--- src/rtl/memory_arbiter.sv ---
// memory_arbiter: shares one word-addressed Memory between instruction fetch
// (port 0) and load/store (port 1), one transaction at a time.
//
// Request/ack handshake, for each port:
//   A requester raises rd_en_i and/or wr_en_i with addr_i/data_i and holds
//   them stable until it sees its one-cycle ack_o. It drops the enables in the
//   cycle after ack_o. If rd_en_i and wr_en_i are both set, the operation is a
//   read. data_o and err_o are valid only while ack_o=1 and are 0 otherwise.
//   On the Memory side, a one-cycle mem_rd_en_o/mem_wr_en_o strobe starts a
//   transaction. mem_ack_i is honoured only while the FSM is in S_WAIT.
//   If no ack arrives within TIMEOUT_CYCLES, the requester gets ack_o with
//   err_o=1 and data_o=0.
//
// The FSM state register state_q is a named enum so checkers can bind to it.
module memory_arbiter #(
  parameter int unsigned TIMEOUT_CYCLES   = 16,
  parameter bit          RESET_LAST_GRANT = 1'b1
) (
  input  logic        clk,
  input  logic        rst,
  input  logic        m0_rd_en_i,
  input  logic        m0_wr_en_i,
  input  logic [31:0] m0_addr_i,
  input  logic [31:0] m0_data_i,
  output logic [31:0] m0_data_o,
  output logic        m0_ack_o,
  output logic        m0_err_o,
  input  logic        m1_rd_en_i,
  input  logic        m1_wr_en_i,
  input  logic [31:0] m1_addr_i,
  input  logic [31:0] m1_data_i,
  output logic [31:0] m1_data_o,
  output logic        m1_ack_o,
  output logic        m1_err_o,
  output logic        mem_rd_en_o,
  output logic        mem_wr_en_o,
  output logic [31:0] mem_addr_o,
  output logic [31:0] mem_data_o,
  input  logic [31:0] mem_data_i,
  input  logic        mem_ack_i
);

  // TIMEOUT_CYCLES-1 is the largest counter value ever compared against.
  localparam int unsigned CNT_W = (TIMEOUT_CYCLES > 2) ? $clog2(TIMEOUT_CYCLES) : 1;
  localparam logic [CNT_W-1:0] CNT_LAST = CNT_W'(TIMEOUT_CYCLES - 1);

  typedef enum logic [1:0] {
    S_IDLE  = 2'd0,
    S_ISSUE = 2'd1,
    S_WAIT  = 2'd2,
    S_RESP  = 2'd3
  } state_t;

  state_t            state_q;
  state_t            state_d;
  logic              last_grant_q;
  logic              port_q;
  logic              op_rd_q;
  logic [CNT_W-1:0]  cnt_q;

  logic              req0;
  logic              req1;
  logic              winner;
  logic              win_rd;
  logic [31:0]       win_addr;
  logic [31:0]       win_data;
  logic              timeout_hit;
  logic [31:0]       resp_data;
  logic              resp_err;

  assign req0 = m0_rd_en_i | m0_wr_en_i;
  assign req1 = m1_rd_en_i | m1_wr_en_i;

  // On a tie the port that did not win last time goes first.
  assign winner   = (req0 && req1) ? ~last_grant_q : req1;
  assign win_rd   = winner ? m1_rd_en_i : m0_rd_en_i;
  assign win_addr = winner ? m1_addr_i  : m0_addr_i;
  assign win_data = winner ? m1_data_i  : m0_data_i;

  assign timeout_hit = (cnt_q == CNT_LAST);

  // A real ack wins over a timeout in the same cycle; writes return zero data.
  assign resp_err  = ~mem_ack_i;
  assign resp_data = (mem_ack_i && op_rd_q) ? mem_data_i : 32'd0;

  // State register.
  always_ff @(posedge clk or posedge rst) begin
    if (rst) begin
      state_q <= S_IDLE;
    end else begin
      state_q <= state_d;
    end
  end

  // Next-state logic: IDLE -> ISSUE -> WAIT -> RESP -> IDLE.
  always_comb begin
    state_d = state_q;
    case (state_q)
      S_IDLE:  if (req0 || req1) state_d = S_ISSUE;
      S_ISSUE: state_d = S_WAIT;
      S_WAIT:  if (mem_ack_i || timeout_hit) state_d = S_RESP;
      S_RESP:  state_d = S_IDLE;
      default: state_d = S_IDLE;
    endcase
  end

  // Grant latch, registered Memory strobes, timeout counter and port responses.
  always_ff @(posedge clk or posedge rst) begin
    if (rst) begin
      last_grant_q <= RESET_LAST_GRANT;
      port_q       <= 1'b0;
      op_rd_q      <= 1'b0;
      cnt_q        <= '0;
      mem_rd_en_o  <= 1'b0;
      mem_wr_en_o  <= 1'b0;
      mem_addr_o   <= 32'd0;
      mem_data_o   <= 32'd0;
      m0_ack_o     <= 1'b0;
      m0_err_o     <= 1'b0;
      m0_data_o    <= 32'd0;
      m1_ack_o     <= 1'b0;
      m1_err_o     <= 1'b0;
      m1_data_o    <= 32'd0;
    end else begin
      case (state_q)
        S_IDLE: begin
          if (req0 || req1) begin
            port_q       <= winner;
            op_rd_q      <= win_rd;
            last_grant_q <= winner;
            mem_rd_en_o  <= win_rd;
            mem_wr_en_o  <= ~win_rd;
            mem_addr_o   <= win_addr;
            mem_data_o   <= win_data;
          end
        end
        S_ISSUE: begin
          mem_rd_en_o <= 1'b0;
          mem_wr_en_o <= 1'b0;
          cnt_q       <= '0;
        end
        S_WAIT: begin
          cnt_q <= cnt_q + 1'b1;
          if (mem_ack_i || timeout_hit) begin
            if (port_q) begin
              m1_ack_o  <= 1'b1;
              m1_err_o  <= resp_err;
              m1_data_o <= resp_data;
            end else begin
              m0_ack_o  <= 1'b1;
              m0_err_o  <= resp_err;
              m0_data_o <= resp_data;
            end
          end
        end
        S_RESP: begin
          m0_ack_o  <= 1'b0;
          m0_err_o  <= 1'b0;
          m0_data_o <= 32'd0;
          m1_ack_o  <= 1'b0;
          m1_err_o  <= 1'b0;
          m1_data_o <= 32'd0;
        end
        default: begin
          mem_rd_en_o <= 1'b0;
          mem_wr_en_o <= 1'b0;
        end
      endcase
    end
  end

endmodule

--- config.mk ---
export PLATFORM = asap7
export DESIGN_NAME = memory_arbiter
export DESIGN_NICKNAME = d
export VERILOG_FILES = /design/src/rtl/memory_arbiter.sv
export SDC_FILE = /design/constraint.sdc
export NUM_CORES = 1
export LEC_CHECK = 0
export BUFFER_PORTS_ARGS = -buffer_cell BUFx2_ASAP7_75t_R
export CAP_MARGIN = 20
export CORE_ASPECT_RATIO = 1.75
export CORE_MARGIN = 3
export CORE_UTILIZATION = 56
export CORNER = TC
export DETAILED_ROUTE_END_ITERATION = 16
export PLACE_DENSITY = 0.95
export SYNTH_ARGS = -nofsm -noshare
export SYNTH_HDL_FRONTEND = slang
export SYNTH_SLANG_ARGS = --single-unit
--- constraint.sdc ---
# times in ps, capacitances in fF
create_clock -name clk -period 1150 [get_ports clk]
set_clock_uncertainty 20 [all_clocks]
set_input_delay 230 -clock clk [delete_from_list [all_inputs] [get_ports clk]]
set_output_delay 230 -clock clk [all_outputs]
set_load 2 [all_outputs]
==> summary.md <==
| Metric | Value |
|---|---|
| Status | finished clean |
| Yosys cell types | 30 |
| Largest family of logic cells by synthesized area | compound AO/OA/AOI/OAI gates |
| Critical path arrival | ~540 ps |
| Max Slew Vio Count | 0 |
| Crit path time final | between 400 and 500 ps |
| Cells after Synth | 749 |
| Area growth, synth to finish | 30.97% |
| Syn avg cell area | around 0.14 um^2 |
| Startpoint types | primary input |
| Final setup fails | 0 |
| Die Footprint | around 400 um^2 |
| Clk slew on worst S/H paths | roughly 16 ps |
| TNS Setup | 0 ps |
| Area of the multi-input gates | between 40 and 50 um^2 |
| Required time worst endpoint | between 1000 and 1500 ps |
| Sequential Power Share | between 30% and 40% |
| Startpoint of the worst register-to-register path | state_q[1] |
| Pwr Density | ~6800 nW/um^2 |
| Root buf cell | BUFx4 |
| M3 Resource Use GR | 15.53% |
| Count leader, synth | INVx1 |
| Largest net degree at the start of global routing | 77 |
| Logic pwr share | 53.8% |
| CTS tree | done |
| WL final | 3130 um |
| Fmax | just over 2000 MHz |
| Area share of the largest cell type after synthesis | 50.52% |
| Leakage | ~93 nW |
| # diodes | 0 |
| Final hold violation count | 0 |
| M2 global-route usage | 15.27% |
| GR Util M4 | 9.908% |
| Total GRT Usage | a little under a tenth |
| CTS max path bufs | 2 |
| DR DRC count | 0 |
| Max-cap viol count | 0 |
| I/O Buffers | 300 |
| Post-DP HPWL | between 2000 and 3000 um |
| Post-route clock period utilization | between 40% and 50% |
| FP Rows | 66 |
| Net Switching | 0.3600 mW |
| Crit path kind | in -> reg |
| Remaining antenna violation count after routing | 0 |
| Die Width | approximately 16 um |
| Ys flop type | DFFASRHQNx1 |
| Largest cells by area after synthesis | DFFASRHQNx1 51%, OA22x2 8.8%, AO21x1 8.8% |
| Register area share after synthesis | about 51% |
| Vias in the first global route | between 8000 and 9000 |
| Avg WL per Cell | ~2.4 um |
| Num ports | approximately 300 |
| Sw frac | 37.89% |
| Max VDD drop | just under 3000 uV |
| Post-synthesis adder-cell area fraction | 0% |
| Share of cells above drive strength 1 | 46.55% |
| Setup crit end kind | flip-flop |
| DR vias/cell | 6.510 |
| Crit. Startpoint | mem_ack_i |
| Pre-antenna DRT Iters | 4 |
| CTS Buf Count | 17 |
| Initial DRC count | roughly 260 |
| Initial Util | approximately 58% |
| Routed via count | around 8500 |
| First-pass GRT wire length | ~4600 um |
| Post-synth top cells | 144 x INVx1, 143 x DFFASRHQNx1, 108 x AO21x1 |
| Crit Path Max Fanout | 34 |
| Seq cells post-synth | 143 |
| Biggest area consumer among synthesized cells | DFFASRHQNx1 |
| Post-Place Cell Area | 135.4 um^2 |
| H-tree Lvls | 4 |
| # fillers | ~830 |
| Post-synthesis simple-gate area fraction | 10.08% |
| Sequential Area | ~54 um^2 |
| Worst slew pin tran | ~240 ps |
| Mapped Area | 107.3 um^2 |
| Postcts setup bufs | 0 |
| HP Class | reg -> reg |
| Post-cts sizing count | 0 |
| Xor/xnor share of the synthesized area | 0.2990% |
| Post-synth ARST share | 100.0% |
| Final Cell Area | 140.5 um^2 |
| Ys Warns | 1 |
| HP Start | mem_wr_en_o |
| Hold_buf cts | 0 |
| Clock power share | roughly 15% |
| Sink Count | 143 |
| Core area | between 150 and 200 um^2 |
| Nets | approximately 1300 |
| Internal Pwr Total | 0.5900 mW |
| Gr busiest metal | M3 |
| Clock Latency Late Sink | roughly 83 ps |
| RSZ-0062 raised after global routing | false |
| Total global routing overflow | 0 |
| Routability cong. | ~0.56 |
| Compound-gate portion of the synthesized area | around 29% |
| Rel. slew slack | approximately 26% |
| Die height | roughly 24 um |
-- kinds of logic after synthesis --
kind of cell,after synthesis
AO/OA/AOI/OAI,283
other,1
flip-flops,143
XOR/XNOR,2
AND/OR/NAND/NOR,121
buffers and inverters,199
-- cells in the final DEF, fill, tap and decap left out, types with 2 or more instances in the layout --
| cell | instances |
|---|---|
| BUFx2 | 300 |
| INVx1 | 143 |
| DFFASRHQNx1 | 143 |
| TIEHIx1 | 143 |
| AO21x1 | 107 |
| AND2x2 | 66 |
| OA22x2 | 65 |
| OA21x2 | 65 |
| NAND2x1 | 34 |
| AOI21x1 | 34 |
| BUFx10 | 17 |
| NOR2x1 | 5 |
| AND3x1 | 5 |
| BUFx3 | 5 |
| INVx4 | 4 |
| INVx3 | 4 |
| OR2x2 | 3 |
| OAI21x1 | 3 |
| BUFx8 | 3 |
| INVx5 | 3 |
| OR4x1 | 2 |
| AO31x2 | 2 |
| OA211x2 | 2 |
| AO32x1 | 2 |
| OR5x1 | 2 |
-- final timing paths --
kind                       slack [ps]             to  cells past startpoint
setup / recovery                  663       m0_ack_o                      5
hold / removal                     37    mem_wr_en_o                      1
setup reg to reg                  693       m0_ack_o                      4
hold reg to reg                    37    mem_wr_en_o                      1
max in group asynchronous         713   last_grant_q                      3
min in group asynchronous         152  m1_data_o[14]                      2
-- routing by layer --
metal	up-vias	routed length [um]
M2	4447	811
M5	2	304
M7	-	0
M4	168	732
M1	3118	-
M6	0	0
M3	773	1281
-- critical path: stages --
cell and delay (ps):
BUFx2 20, NOR2x1 21, AO31x2 78, NOR2x2 116
OA22x2 54
-- layout make-up --
cell class / instances / share of cell area [%]
multi-input cells: 406 / 30.09
inverters: 145 / 4.555
flip-flops and latches: 143 / 38.58
clock inverters: 11 / 0.6952
repair buffers: 306 / 15.98
tie cells: 143 / 4.451
clock buffers: 21 / 2.916
well taps: 132 / 2.739
-- stage by stage --
stage	cells	hold WS, ps	util [%]	total power [mW]	worst slack, ps
4_1_cts	1307	37.17	75.66	0.9553	670.3
6_report	1307	37.08	75.66	0.9501	662.8
5_1_grt	1307	39.06	75.66	0.9863	657.8
2_1_floorplan	891	34.76	-	0.6982	356.0
3_3_place_gp	1274	36.62	72.85	0.8068	573.0
3_5_place_dp	1275	37.61	72.93	0.8163	588.1
-- registers in the layout, summed over array words and instances (netlist names) --
signal and count:
m1_data_o 32, cnt_q 4, m0_data_o 32, port_q 1, state_q 2, op_rd_q 1
mem_rd_en_o 1, mem_addr_o 32, m0_ack_o 1, m1_err_o 1, mem_data_o 32, m1_ack_o 1
m0_err_o 1, mem_wr_en_o 1, last_grant_q 1
-- power groups by stage --
stage	Combinational, mW	Clock [mW]	Sequential [mW]
finish	0.511	0.140	0.299
global route	0.538	0.145	0.303
CTS	0.516	0.140	0.299
detailed placement	0.514	0	0.303
global placement	0.505	0	0.301
floorplan	0.405	0	0.293
Note: power is estimated with default switching activity, not from simulation.
